===== src/rtl/vga_pkg.sv =====
// Shared types and constants for the VGA framebuffer write path.
// The display-side read path reuses fb_wr_t and the geometry defaults.
package vga_pkg;

  localparam int unsigned VGA_FB_WIDTH  = 640;
  localparam int unsigned VGA_FB_HEIGHT = 480;
  localparam int unsigned VGA_PXL_W     = 12;
  localparam int unsigned VGA_ADDR_W    = 19;
  localparam int unsigned FB_PIXELS     = VGA_FB_WIDTH * VGA_FB_HEIGHT;

  localparam logic [31:0] VGA_FB_BASE   = 32'h8000_0000;
  localparam logic [31:0] CTRL_OFFSET   = 32'h0010_0000;

  localparam int unsigned CTRL_START_BIT = 31;
  localparam int unsigned CTRL_ABORT_BIT = 30;

  typedef enum logic [1:0] {
    IDLE = 2'd0,
    FILL = 2'd1,
    DONE = 2'd2
  } fill_state_t;

  typedef struct packed {
    logic                  we;
    logic [VGA_ADDR_W-1:0] addr;
    logic [VGA_PXL_W-1:0]  data;
  } fb_wr_t;

  function automatic logic fb_word_aligned(input logic [31:0] addr);
    return (addr[1:0] == 2'b00);
  endfunction

endpackage


===== src/rtl/vga_fill_engine.sv =====
// Fill engine: pixel counter, latched fill colour and terminal-index detect.
// A pause cycle holds the counter so the CPU can own the write port.
module vga_fill_engine
  import vga_pkg::*;
#(
  parameter int unsigned ADDR_W = VGA_ADDR_W,
  parameter int unsigned PXL_W  = VGA_PXL_W,
  parameter int unsigned PIXELS = FB_PIXELS
) (
  input  logic              clk_i,
  input  logic              reset_i,
  input  logic              start_i,
  input  logic [PXL_W-1:0]  colour_i,
  input  logic              active_i,
  input  logic              pause_i,
  output logic              fill_we_o,
  output logic [ADDR_W-1:0] addr_o,
  output logic [PXL_W-1:0]  colour_o,
  output logic              last_o
);

  localparam logic [ADDR_W-1:0] LAST_IDX = ADDR_W'(PIXELS - 1);

  logic [ADDR_W-1:0] count_q, count_d;
  logic [PXL_W-1:0]  colour_q, colour_d;
  logic              fill_we_s;

  assign fill_we_s = active_i & ~pause_i;

  // Counter and colour next-state.
  always_comb begin
    count_d  = count_q;
    colour_d = colour_q;
    if (start_i) begin
      count_d  = {ADDR_W{1'b0}};
      colour_d = colour_i;
    end else if (fill_we_s) begin
      count_d  = count_q + ADDR_W'(1);
    end else begin
      count_d  = count_q;
    end
  end

  // Counter and colour registers.
  always_ff @(posedge clk_i) begin
    if (reset_i) begin
      count_q  <= {ADDR_W{1'b0}};
      colour_q <= {PXL_W{1'b0}};
    end else begin
      count_q  <= count_d;
      colour_q <= colour_d;
    end
  end

  assign fill_we_o = fill_we_s;
  assign addr_o    = count_q;
  assign colour_o  = colour_q;
  assign last_o    = fill_we_s & (count_q == LAST_IDX);

endmodule


===== src/rtl/vga_fb_write_ctrl.sv =====
// Framebuffer write controller: decodes CPU stores, runs the fill engine and
// arbitrates the single framebuffer write port with CPU priority.
module vga_fb_write_ctrl
  import vga_pkg::*;
#(
  parameter int unsigned FB_WIDTH  = VGA_FB_WIDTH,
  parameter int unsigned FB_HEIGHT = VGA_FB_HEIGHT,
  parameter int unsigned PXL_W     = VGA_PXL_W,
  parameter logic [31:0] FB_BASE   = VGA_FB_BASE,
  parameter logic [31:0] CTRL_ADDR = VGA_FB_BASE + CTRL_OFFSET,
  parameter int unsigned ADDR_W    = VGA_ADDR_W
) (
  input  logic              i_clk,
  input  logic              i_reset,
  input  logic              i_cpu_valid,
  output logic              o_cpu_ready,
  input  logic [31:0]       i_cpu_addr,
  input  logic [31:0]       i_cpu_data,
  output logic              o_fb_we,
  output logic [ADDR_W-1:0] o_fb_addr,
  output logic [PXL_W-1:0]  o_fb_data,
  output logic              o_busy,
  output logic              o_fill_done,
  output logic              o_err
);

  localparam int unsigned NPIX   = FB_WIDTH * FB_HEIGHT;
  localparam logic [31:0] NPIX_W = 32'(NPIX);

  fill_state_t       state_q, state_d;

  logic [31:0]       offset_s;
  logic              is_ctrl_s, is_pix_s, start_s, abort_s;
  logic              stall_s, accept_s, pix_wr_s, ctrl_wr_s, go_s, drop_s;

  logic              eng_start_s, eng_active_s;
  logic              fill_we_s, fill_last_s;
  logic [ADDR_W-1:0] fill_addr_s;
  logic [PXL_W-1:0]  fill_colour_s;

  logic              fb_we_q, fb_we_d;
  logic [ADDR_W-1:0] fb_addr_q, fb_addr_d;
  logic [PXL_W-1:0]  fb_data_q, fb_data_d;
  logic              busy_q, busy_d;
  logic              done_q, done_d;
  logic              err_q, err_d;

  logic              unused_s;

  // Address decode; the control register wins where it overlaps pixel space.
  always_comb begin
    offset_s  = i_cpu_addr - FB_BASE;
    is_ctrl_s = (i_cpu_addr == CTRL_ADDR);
    is_pix_s  = ~is_ctrl_s && (i_cpu_addr >= FB_BASE) && fb_word_aligned(i_cpu_addr)
                && ({2'b00, offset_s[31:2]} < NPIX_W);
    start_s   = i_cpu_data[CTRL_START_BIT];
    abort_s   = i_cpu_data[CTRL_ABORT_BIT];
    stall_s   = i_cpu_valid & is_ctrl_s & start_s & ~abort_s & (state_q == FILL);
    accept_s  = i_cpu_valid & ~stall_s;
    pix_wr_s  = accept_s & is_pix_s;
    ctrl_wr_s = accept_s & is_ctrl_s;
    go_s      = ctrl_wr_s & start_s & ~abort_s;
    drop_s    = accept_s & ~is_pix_s & ~is_ctrl_s;
  end

  assign o_cpu_ready = ~stall_s;
  assign unused_s    = ^{i_cpu_data[29:PXL_W], offset_s[1:0]};

  vga_fill_engine #(
    .ADDR_W (ADDR_W),
    .PXL_W  (PXL_W),
    .PIXELS (NPIX)
  ) u_fill (
    .clk_i    (i_clk),
    .reset_i  (i_reset),
    .start_i  (eng_start_s),
    .colour_i (i_cpu_data[PXL_W-1:0]),
    .active_i (eng_active_s),
    .pause_i  (pix_wr_s),
    .fill_we_o(fill_we_s),
    .addr_o   (fill_addr_s),
    .colour_o (fill_colour_s),
    .last_o   (fill_last_s)
  );

  // Fill FSM next-state; ABORT takes precedence over both START and terminal.
  always_comb begin
    state_d      = state_q;
    eng_start_s  = 1'b0;
    eng_active_s = 1'b0;
    case (state_q)
      IDLE, DONE: begin
        if (go_s) begin
          state_d     = FILL;
          eng_start_s = 1'b1;
        end else begin
          state_d = IDLE;
        end
      end
      FILL: begin
        eng_active_s = 1'b1;
        if (ctrl_wr_s && abort_s) begin
          state_d = IDLE;
        end else if (fill_last_s) begin
          state_d = DONE;
        end else begin
          state_d = FILL;
        end
      end
      default: begin
        state_d = IDLE;
      end
    endcase
  end

  // Write-port arbitration: an accepted CPU pixel store pre-empts the fill.
  always_comb begin
    fb_we_d   = 1'b0;
    fb_addr_d = {ADDR_W{1'b0}};
    fb_data_d = {PXL_W{1'b0}};
    if (pix_wr_s) begin
      fb_we_d   = 1'b1;
      fb_addr_d = offset_s[ADDR_W+1:2];
      fb_data_d = i_cpu_data[PXL_W-1:0];
    end else if (fill_we_s) begin
      fb_we_d   = 1'b1;
      fb_addr_d = fill_addr_s;
      fb_data_d = fill_colour_s;
    end else begin
      fb_we_d   = 1'b0;
    end
    busy_d = (state_d == FILL);
    done_d = (state_d == DONE);
    err_d  = drop_s;
  end

  // State and output registers.
  always_ff @(posedge i_clk) begin
    if (i_reset) begin
      state_q   <= IDLE;
      fb_we_q   <= 1'b0;
      fb_addr_q <= {ADDR_W{1'b0}};
      fb_data_q <= {PXL_W{1'b0}};
      busy_q    <= 1'b0;
      done_q    <= 1'b0;
      err_q     <= 1'b0;
    end else begin
      state_q   <= state_d;
      fb_we_q   <= fb_we_d;
      fb_addr_q <= fb_addr_d;
      fb_data_q <= fb_data_d;
      busy_q    <= busy_d;
      done_q    <= done_d;
      err_q     <= err_d;
    end
  end

  assign o_fb_we     = fb_we_q;
  assign o_fb_addr   = fb_addr_q;
  assign o_fb_data   = fb_data_q;
  assign o_busy      = busy_q;
  assign o_fill_done = done_q;
  assign o_err       = err_q;

endmodule

===== config.mk =====
export PLATFORM = ihp-sg13g2
export DESIGN_NAME = vga_fb_write_ctrl
export DESIGN_NICKNAME = d
export VERILOG_FILES = /design/src/rtl/vga_pkg.sv /design/src/rtl/vga_fill_engine.sv /design/src/rtl/vga_fb_write_ctrl.sv
export SDC_FILE = /design/constraint.sdc
export NUM_CORES = 1
export LEC_CHECK = 0
export BUFFER_PORTS_ARGS = -buffer_cell sg13g2_buf_2
export CAP_MARGIN = 20
export CORE_UTILIZATION = 46
export DETAILED_ROUTE_END_ITERATION = 10
export HOLD_SLACK_MARGIN = 0.12
export PLACE_DENSITY = 0.76
export SLEW_MARGIN = 25
export SYNTH_ARGS = -nofsm -noshare
export SYNTH_HDL_FRONTEND = slang
export SYNTH_SLANG_ARGS = --single-unit

===== constraint.sdc =====
create_clock -name i_clk -period 1.5 [get_ports i_clk]
set_clock_uncertainty 0.2 [all_clocks]
set_input_delay 0.3 -clock i_clk [delete_from_list [all_inputs] [get_ports i_clk]]
set_output_delay 0.3 -clock i_clk [all_outputs]
set_load 0.03 [all_outputs]

# Word-level counts from Yosys, hierarchy flattened
# Index checks and enable logic that the tools add are counted.
[classes] n_eq_ne=6 bitwise=18 reduce_logical=8 n_lt_le_gt_ge=2 mux=13 addsub=2
[ops] operator="$mux 19" count=2
[ops] operator="$eq 32x32->1 const B" count=1
[ops] operator="$ge 32x32->1 const B" count=1
[ops] operator="$sub 32x32->32 const B" count=1
[ops] operator="$lt 30x19->1 const B" count=1
[ops] operator="$mux 12" count=2
[ops] operator="$add 19x1->19 const B" count=1
[ops] operator="$eq 19x19->1 const B" count=1
[ops] operator="$and 1x1->1" count=13
[ops] operator="$mux 1" count=6
[ops] operator="$not 1->1" count=5
[ops] operator="$eq 2x1->1 const B" count=2
[ops] operator="$eq 2x2->1 const B" count=2
[ops] operator="$logic_and 1x1->1" count=4
[ops] operator="$logic_not 2->1" count=2
[ops] operator="$mux 2" count=2
[ops] operator="$pmux 2 s2" count=1
[ops] operator="$reduce_or 2->1" count=2
[totals] register_bits=68 out_inout_bits=36 inputBits=67 wordCells=58

# Depth between registers and ports, before layout
# Gate-level depths: netlist of the first run.
[depth] depth_word=15 ltp_mapped=9 mapped_depth_nobuf=6

# Modules after synthesis
# Synthesis of the first run repeated with hierarchy kept, for this count alone.
[hier_totals] hier_cells=388 area_unflattened_um2=6488.3
[by_module_without_submodules] module="vga_fb_write_ctrl" n_inst=1 area_per_inst_um2=3668.7 cells_per_inst=224 seq_area_each_um2=1714.6
[by_module_without_submodules] module="vga_fill_engine" n_inst=1 area_per_inst_um2=2819.6 cells_per_inst=164 seq_area_each_um2=1518.7

# Worst setup path before layout of the first run
# Ideal clock, no wire load.
[synth_path] path_kind="input to register" startpoint="in i_cpu_addr[17]" endpoint="reg fb_data_q[0], in the netlist o_fb_data[0]" cell_stages=9 t_required_ps=1174 arrival_ps=1299 slack_ps=-125 setup_ps=126 n_path_buf=3 cell_sequence="or4_1 nor4_1 and4_2 buf_8 or2_2 buf_2 buf_2 nand3_1 a21oi_1"
[synth_between] elab_chain_cells=12 word_cells_on_any_way=19 classes_between="add/sub (1); order compare (2); eq/ne (1); mux (2); bitwise (10); reduce/logical (3)"
[synth_rtl] element="start, declared" line="vga_fb_write_ctrl.sv:17" source="input logic [31:0] i_cpu_addr,"
[synth_rtl] element="parallel branches: the longest is 7 deep, another holds $sub 32x32->32"
[synth_rtl] element="$and 1x1->1 *" line="vga_fb_write_ctrl.sv:60" source="pix_wr_s = accept_s & is_pix_s;"
[synth_rtl] element="$not 1->1" line="vga_fill_engine.sv:28" source="assign fill_we_s = active_i & ~pause_i;"
[synth_rtl] element="$and 1x1->1" line="vga_fill_engine.sv:28"
[synth_rtl] element="$mux 12" line="vga_fb_write_ctrl.sv:125" source="end else if (fill_we_s) begin"
[synth_rtl] element="$mux 12 *" line="vga_fb_write_ctrl.sv:121" source="if (pix_wr_s) begin"
[synth_rtl] element="end signal, assigned" line="vga_fb_write_ctrl.sv:143" source="fb_data_q <= {PXL_W{1'b0}};"
[synth_rtl] element="end signal, assigned" line="vga_fb_write_ctrl.sv:151" source="fb_data_q <= fb_data_d;"
[synth_rtl] element="end, declared" line="vga_fb_write_ctrl.sv:43" source="logic [PXL_W-1:0] fb_data_q, fb_data_d;"
# Mark *: on every way between the ends.
# A chain may end at the register's enable or synchronous reset.

# Worst setup path in the final report of the first run
[layout_path] startpoint="in i_cpu_addr[21]" endpoint="out o_cpu_ready"
[layout_between] elab_chain_cells=6
[layout_rtl] element="$eq 32x32->1" line="vga_fb_write_ctrl.sv:53" source="is_ctrl_s = (i_cpu_addr == CTRL_ADDR);"
[layout_rtl] element="$and 1x1->1 (4 in series)" line="vga_fb_write_ctrl.sv:58" source="stall_s = i_cpu_valid & is_ctrl_s & start_s & ~abort_s & (state_q == FILL);"
[layout_rtl] element="$not 1->1" line="vga_fb_write_ctrl.sv:66" source="assign o_cpu_ready = ~stall_s;"
[layout_rtl] element="end, declared" line="vga_fb_write_ctrl.sv:16" source="output logic o_cpu_ready,"
# No other way between the ends.

==> results of run 1 <==
==> metrics by stage <==
step           setup slack [ns]  setup TNS [ns]  hold WS [ns]  total power [uW]  utilization, %
2_1_floorplan           -0.0978           -3.53        0.0729              2450               -
3_3_place_gp             -0.275          -14.94        0.0811              2520            62.8
3_5_place_dp             -0.330          -17.53        0.0876              2520            62.8
4_1_cts                  -0.185           -3.40         0.120              3930            74.0
5_1_grt                  -0.208           -7.92         0.140              4050            76.2
6_report                 -0.174           -6.07         0.120              3940            76.2
==> power breakdown <==
group	total, uW	switching, uW	internal [uW]
combinational	195	83.5	112
clock	1370	538	831
sequential	2380	0.229	2380
total	3940	622	3320
==> state kept, by name, indices dropped and copies added, names as in the netlist <==
signal	count
o_fb_we	1
o_fb_data	12
o_fb_addr	19
state_q	1
u_fill.colour_o	12
u_fill.addr_o	19
o_busy	1
o_err	1
==> layout by cell type (no fill, tap or decap), types with 6 or more instances in the layout <==
master / n
dfrbpq_1: 66
nor4_2: 6
a21oi_2: 8
nand2_1: 62
tiehi: 66
nor2_1: 8
o21ai_1: 20
buf_8: 40
a21oi_1: 53
buf_1: 64
inv_1: 22
buf_2: 93
dlygate4sd3_1: 47
nand4_1: 7
or3_1: 11
nand3_1: 37
==> cell families (layout without fill, tap and decap cells) <==
family | count (synthesis) | after routing
AOI/OAI and AO/OA | 83 | 83
xor gates and xnor gates | 4 | 4
buffers and inverters | 32 | 271
DFF | 66 | 66
other | 1 | 66
and+or+nand+nor | 164 | 164
==> area by class of cell <==
| cell class | instances | area share, % |
|---|---|---|
| clock buffers | 17 | 4.18 |
| tie cells | 66 | 5.11 |
| clock inverters | 14 | 0.813 |
| inverters | 8 | 0.464 |
| multi-input cells | 251 | 25.8 |
| flip-flops and latches | 66 | 34.5 |
| repair buffers | 232 | 29.1 |
==> worst reg2reg max path, stage by stage, from the launching register on <==
cell and delay (ns):
dfrbpq_1 0.19, nand4_1 0.12, buf_4 0.12, nor4_2 0.18, and4_1 0.20, o21ai_1 0.09
buf_8 0.11, or3_1 0.13, a21oi_1 0.09
==> metal layers <==
| layer | track usage, % | vias up | part of all wire (%) |
|---|---|---|---|
| Metal5 | 0 | - | 0 |
| Metal3 | 13.2 | 132 | 39 |
| Metal2 | 25.5 | 1562 | 56 |
| Metal4 | 0.758 | 0 | 5.8 |
| Metal1 | - | 1805 | - |
==> worst max-delay path by stage <==
stage	end	cells past startpoint
6_report	o_cpu_ready	7
5_1_grt	o_cpu_ready	7
4_1_cts	o_cpu_ready	7
3_5_place_dp	u_fill.addr_o[16]	9
3_3_place_gp	u_fill.addr_o[16]	9
2_1_floorplan	u_fill.addr_o[18]	6
==> what timing repair did <==
action,in CTS,in global routing
endpoints found under the setup margin,4,67
pin swaps,6,17
gates resized for setup,16,26
setup buffers,7,6
hold endpoints to repair,46,1
hold buffers,47,1
==> metrics.txt, run 1 <==
# TYPE chip_impl_metric gauge
chip_impl_metric{name="post_synth_num_cell_types",unit=""} 33
chip_impl_info{name="synth_common_cells",value="66 x dfrbpq_1, 65 x nand2_1, 60 x a21oi_1"} 1
chip_impl_metric{name="timing.max_cap.violations",unit=""} 0
chip_impl_metric{name="initialDrtViolationCount",unit=""} 279
chip_impl_metric{name="synth_compound_gate_area_share",unit="%"} 13.1
chip_impl_info{name="synth_top_cells_by_area",value="dfrbpq_1 55%, a21oi_1 9.3%, nand2_1 8.0%, nand3_1 5.7%, o21ai_1 3.1%"} 1
chip_impl_metric{name="largest_net_degree_at_the_start_of_global_routing",unit=""} 17
chip_impl_metric{name="routedLengthmetal2",unit="um"} 8620
chip_impl_metric{name="syn_avg_cell_area",unit="um^2"} 16.8
chip_impl_metric{name="grt_use_total",unit="%"} 9.48
chip_impl_metric{name="hpwl_dp",unit="um"} 10500
chip_impl_info{name="dominantRegCellSynth",value="dfrbpq_1"} 1
chip_impl_metric{name="seq_area",unit="mm^2"} 0.00323
chip_impl_metric{name="antenna_violations_before_repair",unit=""} 0
chip_impl_info{name="unrepaired_setup_endpoints_after_global_routing",value="yes"} 1
chip_impl_metric{name="cts_inserted_buffers",unit=""} 17
chip_impl_metric{name="slew_viol_final",unit=""} 0
chip_impl_metric{name="worst_r2r_path_depth",unit=""} 8
chip_impl_metric{name="routed-wl-metal3",unit="um"} 6000
chip_impl_metric{name="period_share",unit="%"} 112
chip_impl_metric{name="maxSlewHeadroom",unit="%"} 91.0
chip_impl_info{name="crit-reg2reg-capture",value="u_fill.addr_o[16]"} 1
chip_impl_metric{name="placement.cell_area",unit="mm^2"} 0.00773
chip_impl_metric{name="die_width",unit="um"} 148
chip_impl_metric{name="netlist.area_leader.share",unit="%"} 55.1
chip_impl_metric{name="fraction_of_final_layout_cells_sized_beyond_drive_strength_1",unit="%"} 25.1
chip_impl_info{name="worst_setup_path_start_kind",value="primary input"} 1
chip_impl_metric{name="peak_per_stage_delay_on_the_critical_path",unit="ns"} 0.25
chip_impl_metric{name="buffer_ports.inserted",unit=""} 84
chip_impl_metric{name="mappedNetlistArea",unit="mm^2"} 0.00587
chip_impl_metric{name="num_io_pins",unit=""} 103
chip_impl_info{name="crit_path_start",value="i_cpu_addr[21]"} 1
chip_impl_metric{name="clock-sinks",unit=""} 66
chip_impl_metric{name="final_antenna_net_count",unit=""} 0
chip_impl_metric{name="simple_gate_area_share_of_the_yosys_netlist",unit="%"} 25.6
chip_impl_metric{name="placed_cells_incl_taps",unit=""} 563
chip_impl_metric{name="cp.arrival",unit="ns"} 1.17
chip_impl_metric{name="dr_total_vias",unit=""} 3499
chip_impl_info{name="synth_comb_area_leader",value="simple AND/OR/NAND/NOR gates"} 1
chip_impl_metric{name="globalplace.congestion",unit=""} 0.539
chip_impl_info{name="yosysMostFrequentCell",value="dfrbpq_1"} 1
chip_impl_metric{name="synth_xor_xnor_area_share",unit="%"} 0.989
chip_impl_info{name="cpLargestDelayFamily",value="simple AND/OR/NAND/NOR gates"} 1
chip_impl_metric{name="cts_h_tree_depth",unit=""} 4
chip_impl_metric{name="diodes",unit=""} 0
chip_impl_metric{name="detail_route.wl_per_cell",unit="um"} 23.7
chip_impl_info{name="synth_top_area_cell",value="dfrbpq_1"} 1
chip_impl_metric{name="worst_pin_slew",unit="ns"} 0.225
chip_impl_metric{name="worst_hold_path.num_cells",unit=""} 2
chip_impl_metric{name="area_delta_synth_final",unit="%"} 59.7
chip_impl_metric{name="multi_input_comb_area",unit="mm^2"} 0.00242
chip_impl_info{name="crit_path_frequent_cell",value="buf_8"} 1
chip_impl_metric{name="row_count",unit=""} 29
chip_impl_metric{name="synthCells",unit=""} 350
chip_impl_metric{name="synth_mux_area_share",unit="%"} 0
chip_impl_metric{name="drv_fanout",unit=""} 1
chip_impl_metric{name="p_leak",unit="uW"} 0.266
chip_impl_info{name="crit-reg2reg-launch",value="u_fill.addr_o[2]"} 1
chip_impl_info{name="critical_path.cell_chain",value="buf_8, or3_2, nor4_2, and4_2, buf_8, nand2_2, buf_8"} 1
chip_impl_metric{name="detailroute.wirelength.metal4",unit="um"} 901
chip_impl_info{name="crit_type",value="in -> out"} 1
chip_impl_metric{name="hold_viol_final",unit=""} 0
chip_impl_metric{name="final_critical_path_setup_slack",unit="ns"} -0.174
chip_impl_metric{name="power_density",unit="mW/mm^2"} 421
chip_impl_metric{name="clk_latency",unit="ns"} 0.33
chip_impl_metric{name="nets",unit=""} 709
chip_impl_metric{name="core-area",unit="mm^2"} 0.0123
chip_impl_metric{name="initial_utilization",unit="%"} 47.7
chip_impl_metric{name="setup.reg_to_reg.worst_slack",unit="ns"} -0.05
chip_impl_metric{name="dr.pass1.iters",unit=""} 4
chip_impl_metric{name="floorplan.die_area",unit="mm^2"} 0.0219
chip_impl_info{name="clock-root-buffer",value="buf_4"} 1
chip_impl_metric{name="clock.fmax",unit="MHz"} 597
chip_impl_metric{name="data_required_time_of_the_worst_path",unit="ns"} 1.00
chip_impl_info{name="violated_checks",value="fanout limit, setup timing"} 1
chip_impl_info{name="outcome",value="complete, but fails checks"} 1
chip_impl_metric{name="layout_min_cycle_time",unit="ns"} 1.67
chip_impl_metric{name="taps",unit=""} 0
chip_impl_metric{name="synth_warnings",unit=""} 1
chip_impl_metric{name="ir_worst_vdd",unit="uV"} 9260
chip_impl_metric{name="drt_wl_total",unit="um"} 15500
chip_impl_info{name="min_from",value="u_fill.colour_o[5]"} 1
chip_impl_metric{name="chipHeight",unit="um"} 148
chip_impl_info{name="worst_setup_path_end_kind",value="output pin"} 1
chip_impl_metric{name="final_cell_area",unit="mm^2"} 0.00938
chip_impl_metric{name="layoutNonFillerInstCount",unit=""} 654
chip_impl_metric{name="drc",unit=""} 0
chip_impl_info{name="timing.hold.worst.class",value="reg -> reg"} 1
chip_impl_metric{name="cts_buffer_depth",unit=""} 2
chip_impl_metric{name="buffers_and_inverters_on_the_worst_path",unit=""} 3
chip_impl_info{name="clock_tree_from_tritoncts",value="done"} 1
chip_impl_metric{name="cts.clk_slew.worst_paths",unit="ns"} 0.03
chip_impl_metric{name="postSynthRegisterBits",unit=""} 66
chip_impl_metric{name="fillCellCount",unit=""} 493
chip_impl_metric{name="setup_violations",unit=""} 63
chip_impl_metric{name="global_route_wire_length_before_repair",unit="um"} 23200
chip_impl_info{name="worst_hold_path_ep",value="o_fb_data[5]"} 1
chip_impl_metric{name="first_global_vias",unit=""} 3505
chip_impl_metric{name="crit_path_max_fanout",unit=""} 2
chip_impl_metric{name="yosysSeqAreaShare",unit="%"} 55.1
chip_impl_info{name="worst_path_max_delay_cell",value="and4_2"} 1
chip_impl_metric{name="gr-total-overflow",unit=""} 0
chip_impl_metric{name="via_per_inst",unit=""} 5.35
No activity file was read; power rests on OpenSTA's default activity.
==> run 2: changes to the inputs <==
--- a/config.mk
+++ b/config.mk
@@ -11,6 +11,7 @@
 export DETAILED_ROUTE_END_ITERATION = 10
 export HOLD_SLACK_MARGIN = 0.12
 export PLACE_DENSITY = 0.76
+export SKIP_CTS_REPAIR_TIMING = 1
 export SLEW_MARGIN = 25
 export SYNTH_ARGS = -nofsm -noshare
 export SYNTH_HDL_FRONTEND = slang
==> metrics.txt, run 2 (synthesis gave the netlist of run 1 again) <==
# TYPE chip_impl_metric gauge
chip_impl_info{name="outcome",value="complete, but fails checks"} 1
chip_impl_info{name="violated_checks",value="fanout limit, setup timing"} 1
chip_impl_metric{name="worst_hold_path.num_cells",unit=""} 2
chip_impl_metric{name="fillCellCount",unit=""} 542
chip_impl_metric{name="initial_utilization",unit="%"} 47.7
chip_impl_metric{name="area_delta_synth_final",unit="%"} 54.9
chip_impl_metric{name="hpwl_dp",unit="um"} 10500
chip_impl_metric{name="row_count",unit=""} 29
chip_impl_metric{name="totalPowerFinal",unit="uW"} 3940
chip_impl_metric{name="worst_pin_slew",unit="ns"} 0.244
chip_impl_metric{name="buffer_ports.inserted",unit=""} 84
chip_impl_metric{name="chipHeight",unit="um"} 148
chip_impl_metric{name="antenna_violations_before_repair",unit=""} 0
chip_impl_info{name="timing.hold.worst.class",value="reg -> reg"} 1
chip_impl_metric{name="ir_worst_vdd",unit="uV"} 9640
chip_impl_metric{name="num_io_pins",unit=""} 103
chip_impl_metric{name="gr-total-overflow",unit=""} 0
chip_impl_metric{name="floorplan.die_area",unit="mm^2"} 0.0219
chip_impl_metric{name="dr.pass1.iters",unit=""} 5
chip_impl_metric{name="finalSetupTns",unit="ns"} -4.40
chip_impl_metric{name="p_leak",unit="uW"} 0.271
chip_impl_metric{name="data_required_time_of_the_worst_path",unit="ns"} 1.00
chip_impl_metric{name="timing.max_cap.violations",unit=""} 0
chip_impl_info{name="clock-root-buffer",value="buf_4"} 1
chip_impl_metric{name="drv_fanout",unit=""} 1
chip_impl_metric{name="cts_inserted_buffers",unit=""} 17
chip_impl_info{name="final_cell_mix",value="93 x buf_2, 66 x dfrbpq_1, 66 x tiehi"} 1
chip_impl_metric{name="placed_cells_incl_taps",unit=""} 563
chip_impl_metric{name="first_global_vias",unit=""} 3157
chip_impl_info{name="crit-reg2reg-launch",value="u_fill.addr_o[2]"} 1
chip_impl_metric{name="die_width",unit="um"} 148
chip_impl_metric{name="taps",unit=""} 0
chip_impl_metric{name="slew_viol_final",unit=""} 0
chip_impl_info{name="worst_setup_path_end_kind",value="output pin"} 1
chip_impl_metric{name="initialDrtViolationCount",unit=""} 274
chip_impl_metric{name="setup.reg_to_reg.worst_slack",unit="ns"} -0.04
chip_impl_info{name="worst_setup_path_start_kind",value="primary input"} 1
chip_impl_metric{name="dr_total_vias",unit=""} 3467
chip_impl_metric{name="hold_viol_final",unit=""} 0
chip_impl_metric{name="routedLengthmetal2",unit="um"} 8360
chip_impl_info{name="crit_type",value="in -> out"} 1
chip_impl_metric{name="final_critical_path_setup_slack",unit="ns"} -0.197
chip_impl_metric{name="setup_violations",unit=""} 61
chip_impl_info{name="crit-reg2reg-capture",value="u_fill.addr_o[16]"} 1
chip_impl_metric{name="clock.fmax",unit="MHz"} 589
chip_impl_info{name="final_common_cell",value="buf_2"} 1
chip_impl_metric{name="clock-sinks",unit=""} 66
chip_impl_metric{name="diodes",unit=""} 0
chip_impl_info{name="clock_tree_from_tritoncts",value="done"} 1
chip_impl_metric{name="clk_latency",unit="ns"} 0.33
chip_impl_metric{name="layoutNonFillerInstCount",unit=""} 643
chip_impl_metric{name="layout_min_cycle_time",unit="ns"} 1.70
chip_impl_metric{name="final_antenna_net_count",unit=""} 0
chip_impl_metric{name="crit_path_max_fanout",unit=""} 3
chip_impl_metric{name="cp.arrival",unit="ns"} 1.20
chip_impl_metric{name="power_density",unit="mW/mm^2"} 433
chip_impl_metric{name="drc",unit=""} 0
chip_impl_metric{name="core-area",unit="mm^2"} 0.0123
chip_impl_metric{name="via_per_inst",unit=""} 5.39
chip_impl_metric{name="drt_wl_total",unit="um"} 15000
chip_impl_metric{name="detail_route.wl_per_cell",unit="um"} 23.4
chip_impl_metric{name="worst_r2r_path_depth",unit=""} 8
chip_impl_metric{name="cts.clk_slew.worst_paths",unit="ns"} 0.03
chip_impl_metric{name="cts_h_tree_depth",unit=""} 4
chip_impl_metric{name="globalplace.congestion",unit=""} 0.539
chip_impl_metric{name="routed-wl-metal3",unit="um"} 5780
chip_impl_metric{name="detailroute.wirelength.metal4",unit="um"} 880
chip_impl_info{name="unrepaired_setup_endpoints_after_global_routing",value="yes"} 1
chip_impl_metric{name="grt_use_total",unit="%"} 8.39
chip_impl_metric{name="nets",unit=""} 698
chip_impl_metric{name="fraction_of_final_layout_cells_sized_beyond_drive_strength_1",unit="%"} 24.0
chip_impl_info{name="min_from",value="u_fill.colour_o[5]"} 1
chip_impl_metric{name="global_route_wire_length_before_repair",unit="um"} 20600
chip_impl_metric{name="period_share",unit="%"} 113
chip_impl_metric{name="largest_net_degree_at_the_start_of_global_routing",unit=""} 17
chip_impl_metric{name="maxSlewHeadroom",unit="%"} 90.3
chip_impl_info{name="worst_hold_path_ep",value="u_fill.colour_o[5]"} 1
chip_impl_metric{name="cts_buffer_depth",unit=""} 2
[run 2: changes by cell type in the layout (fill, tap and decap cells not counted), moves of 3 or more]
cell           before  now
buf_8              40   35
a21oi_1            53   56
dlygate4sd3_1      47   40
a21oi_2             8    5
[run 2: through the flow]
step                hold slack (ns)  setup WS, ns  utilization, %  instance area (um^2)
floorplan                    0.0729       -0.0978               -                  6590
global placement             0.0811        -0.275            62.8                  7730
detailed placement           0.0876        -0.330            62.8                  7730
CTS                         -0.0616        -0.248            66.6                  8200
global route                  0.124        -0.255            73.9                  9090
finish                        0.101        -0.197            73.9                  9090
[run 2: power breakdown]
group / internal (uW) / switching (uW) / total (uW)
sequential: 2380 / 0.360 / 2380
combinational: 105 / 82.1 / 188
clock: 831 / 538 / 1370
[run 2: cell type report]
| cell class | count | area (um^2) | share of cell area (%) |
|---|---|---|---|
| Sequential cell | 66 | 3230 | 35.6 |
| Multi-Input combinational cell | 251 | 2400 | 26.3 |
| Inverter | 8 | 43.5 | 0.479 |
| Timing Repair Buffer | 221 | 2470 | 27.2 |
| Clock buffer | 17 | 392 | 4.31 |
| Clock inverter | 14 | 76.2 | 0.838 |
| Tie cell | 66 | 479 | 5.27 |
[run 2: worst max path at each step]
stage / cells past startpoint / start / end / slack, ns
after floorplan: 6 / i_cpu_addr[28] / u_fill.addr_o[18] / -0.1
after global placement: 9 / i_cpu_addr[22] / u_fill.addr_o[16] / -0.28
after detailed placement: 9 / i_cpu_addr[22] / u_fill.addr_o[16] / -0.33
after CTS: 7 / i_cpu_addr[22] / o_cpu_ready / -0.25
after global routing: 8 / i_cpu_addr[1] / o_cpu_ready / -0.26
final: 8 / i_cpu_addr[1] / o_cpu_ready / -0.20
[run 2: metal layers]
metal	track usage, %	share of wire, %
Metal5	0	0
Metal2	21.9	56
Metal4	0.421	5.9
Metal3	12.4	38
[run 2: critical path: stages]
cell	delay, ns
buf_2	0.06
nor4_2	0.16
nand4_1	0.15
buf_2	0.12
buf_2	0.09
nor3_1	0.13
nand2_2	0.09
buf_8	0.09
==> run 3: changes to the inputs <==
--- a/config.mk
+++ b/config.mk
@@ -5,7 +5,7 @@
 export SDC_FILE = /design/constraint.sdc
 export NUM_CORES = 1
 export LEC_CHECK = 0
-export BUFFER_PORTS_ARGS = -buffer_cell sg13g2_buf_2
+export BUFFER_PORTS_ARGS = -buffer_cell sg13g2_buf_1
 export CAP_MARGIN = 20
 export CORE_UTILIZATION = 46
 export DETAILED_ROUTE_END_ITERATION = 10
==> metrics.txt, run 3 (synthesis gave the netlist of run 1 again) <==
# TYPE chip_impl_metric gauge
chip_impl_metric{name="core-area",unit="mm^2"} 0.0123
chip_impl_metric{name="cts_buffer_depth",unit=""} 2
chip_impl_metric{name="global_route_wire_length_before_repair",unit="um"} 20600
chip_impl_metric{name="cts_h_tree_depth",unit=""} 4
chip_impl_metric{name="clock.fmax",unit="MHz"} 580
chip_impl_metric{name="buffer_ports.inserted",unit=""} 84
chip_impl_metric{name="ir_worst_vdd",unit="uV"} 4980
chip_impl_metric{name="drv_fanout",unit=""} 1
chip_impl_metric{name="final_cell_area",unit="mm^2"} 0.00886
chip_impl_info{name="timing.hold.worst.class",value="reg -> reg"} 1
chip_impl_metric{name="placed_cells_incl_taps",unit=""} 563
chip_impl_info{name="crit_path_frequent_cell",value="buf_8"} 1
chip_impl_metric{name="routed-wl-metal3",unit="um"} 5650
chip_impl_metric{name="post-place-ws",unit="ns"} -0.349
chip_impl_metric{name="nets",unit=""} 690
chip_impl_metric{name="area_delta_synth_final",unit="%"} 51.0
chip_impl_metric{name="crit_path_max_fanout",unit=""} 3
chip_impl_metric{name="layout_min_cycle_time",unit="ns"} 1.72
chip_impl_info{name="crit_type",value="in -> out"} 1
chip_impl_metric{name="maxSlewHeadroom",unit="%"} 92.4
chip_impl_metric{name="chipHeight",unit="um"} 148
chip_impl_metric{name="dr_total_vias",unit=""} 3367
chip_impl_metric{name="p_leak",unit="uW"} 0.278
chip_impl_metric{name="taps",unit=""} 0
chip_impl_metric{name="final_antenna_net_count",unit=""} 0
chip_impl_metric{name="routedLengthmetal2",unit="um"} 7280
chip_impl_info{name="worst_path_max_delay_cell",value="or4_1"} 1
chip_impl_metric{name="path_depth",unit=""} 7
chip_impl_metric{name="fraction_of_final_layout_cells_sized_beyond_drive_strength_1",unit="%"} 11.8
chip_impl_metric{name="clock-sinks",unit=""} 66
chip_impl_metric{name="num_io_pins",unit=""} 103
chip_impl_metric{name="row_count",unit=""} 29
chip_impl_metric{name="cts_inserted_buffers",unit=""} 17
chip_impl_metric{name="dr.pass1.iters",unit=""} 4
chip_impl_metric{name="cts.clk_slew.worst_paths",unit="ns"} 0.03
chip_impl_metric{name="power_density",unit="mW/mm^2"} 442
chip_impl_metric{name="placement.cell_area",unit="mm^2"} 0.00762
chip_impl_metric{name="floorplan.die_area",unit="mm^2"} 0.0219
chip_impl_metric{name="data_required_time_of_the_worst_path",unit="ns"} 1.00
chip_impl_info{name="violated_checks",value="fanout limit, setup timing"} 1
chip_impl_metric{name="setup_violations",unit=""} 62
chip_impl_metric{name="totalPowerFinal",unit="uW"} 3920
chip_impl_metric{name="period_share",unit="%"} 115
chip_impl_metric{name="detail_route.wl_per_cell",unit="um"} 21.8
chip_impl_metric{name="worst_pin_slew",unit="ns"} 0.192
chip_impl_metric{name="fillCellCount",unit=""} 561
chip_impl_metric{name="initialDrtViolationCount",unit=""} 207
chip_impl_metric{name="layoutNonFillerInstCount",unit=""} 635
chip_impl_metric{name="peak_per_stage_delay_on_the_critical_path",unit="ns"} 0.25
chip_impl_metric{name="cp.arrival",unit="ns"} 1.22
chip_impl_info{name="final_cell_mix",value="137 x buf_1, 66 x dfrbpq_1, 66 x tiehi"} 1
chip_impl_metric{name="diodes",unit=""} 0
chip_impl_metric{name="worst_r2r_path_depth",unit=""} 8
chip_impl_metric{name="largest_net_degree_at_the_start_of_global_routing",unit=""} 17
chip_impl_metric{name="drt_wl_total",unit="um"} 13900
chip_impl_metric{name="via_per_inst",unit=""} 5.30
chip_impl_info{name="cpLargestDelayFamily",value="simple AND/OR/NAND/NOR gates"} 1
chip_impl_metric{name="initial_utilization",unit="%"} 47.7
chip_impl_metric{name="first_global_vias",unit=""} 3226
chip_impl_metric{name="worst_hold_path.num_cells",unit=""} 2
chip_impl_metric{name="final_critical_path_setup_slack",unit="ns"} -0.224
chip_impl_info{name="unrepaired_setup_endpoints_after_global_routing",value="yes"} 1
chip_impl_metric{name="seq_area",unit="mm^2"} 0.00323
chip_impl_metric{name="hpwl_dp",unit="um"} 10400
chip_impl_info{name="outcome",value="complete, but fails checks"} 1
chip_impl_info{name="clock_tree_from_tritoncts",value="done"} 1
chip_impl_info{name="final_common_cell",value="buf_1"} 1
chip_impl_info{name="critical_path.cell_chain",value="buf_16, or4_1, nor4_2, and4_2, buf_8, nand2_2, buf_8"} 1
chip_impl_metric{name="drc",unit=""} 0
chip_impl_metric{name="globalplace.congestion",unit=""} 0.555
chip_impl_info{name="worst_setup_path_end_kind",value="output pin"} 1
chip_impl_info{name="clock-root-buffer",value="buf_4"} 1
chip_impl_metric{name="detailroute.wirelength.metal4",unit="um"} 904
chip_impl_metric{name="timing.max_cap.violations",unit=""} 0
chip_impl_metric{name="slew_viol_final",unit=""} 0
chip_impl_metric{name="antenna_violations_before_repair",unit=""} 0
chip_impl_info{name="worst_setup_path_start_kind",value="primary input"} 1
chip_impl_metric{name="die_width",unit="um"} 148
chip_impl_metric{name="multi_input_comb_area",unit="mm^2"} 0.00238
chip_impl_metric{name="buffers_and_inverters_on_the_worst_path",unit=""} 3
chip_impl_metric{name="gr-total-overflow",unit=""} 0
chip_impl_metric{name="grt_use_total",unit="%"} 8.49
chip_impl_metric{name="hold_viol_final",unit=""} 0
chip_impl_metric{name="clk_latency",unit="ns"} 0.33
-- run 3: cell type report --
| class | count | share of cell area, % |
|---|---|---|
| Inverter | 8 | 0.491 |
| Clock inverter | 14 | 0.860 |
| Multi-Input combinational cell | 251 | 26.9 |
| Timing Repair Buffer | 213 | 25.5 |
| Clock buffer | 17 | 4.42 |
| Tie cell | 66 | 5.40 |
| Sequential cell | 66 | 36.5 |
-- run 3: metrics by stage --
step | util (%) | hold WS (ns) | setup TNS (ns)
finish | 72.0 | 0.0931 | -4.30
global route | 72.0 | 0.123 | -9.32
CTS | 65.7 | -0.0757 | -0.699
detailed placement | 61.9 | 0.0835 | -17.46
global placement | 61.9 | 0.0797 | -15.22
floorplan | - | 0.0729 | -3.53
-- run 3: power by group --
group          internal (uW)  switching [uW]  total, uW
clock network            831             530       1360
registers               2380           0.138       2380
logic                   98.7            78.4        177
-- run 3: metal layers --
layer,part of all wire [%],global-route usage [%],up-vias
Metal4,6.5,0.653,3
Metal1,-,-,1772
Metal5,0.19,0,-
Metal3,41,12.2,115
Metal2,53,22.4,1477
-- run 3: worst register-to-register path, stage by stage (launching register included) --
cell and delay, ns:
dfrbpq_1 0.18, nand4_1 0.11, buf_2 0.11, nor4_2 0.16, and4_1 0.19, o21ai_1 0.10
buf_8 0.11, or3_1 0.13, a21oi_1 0.08
-- run 3: path summary, 6_finish.rpt --
path                                          from                  to  slack [ns]
worst max-delay path                i_cpu_addr[12]         o_cpu_ready       -0.22
worst min-delay path            u_fill.colour_o[3]  u_fill.colour_o[3]        0.09
worst max register to register    u_fill.addr_o[0]   u_fill.addr_o[16]       -0.01
worst min register to register  u_fill.colour_o[3]  u_fill.colour_o[3]        0.09
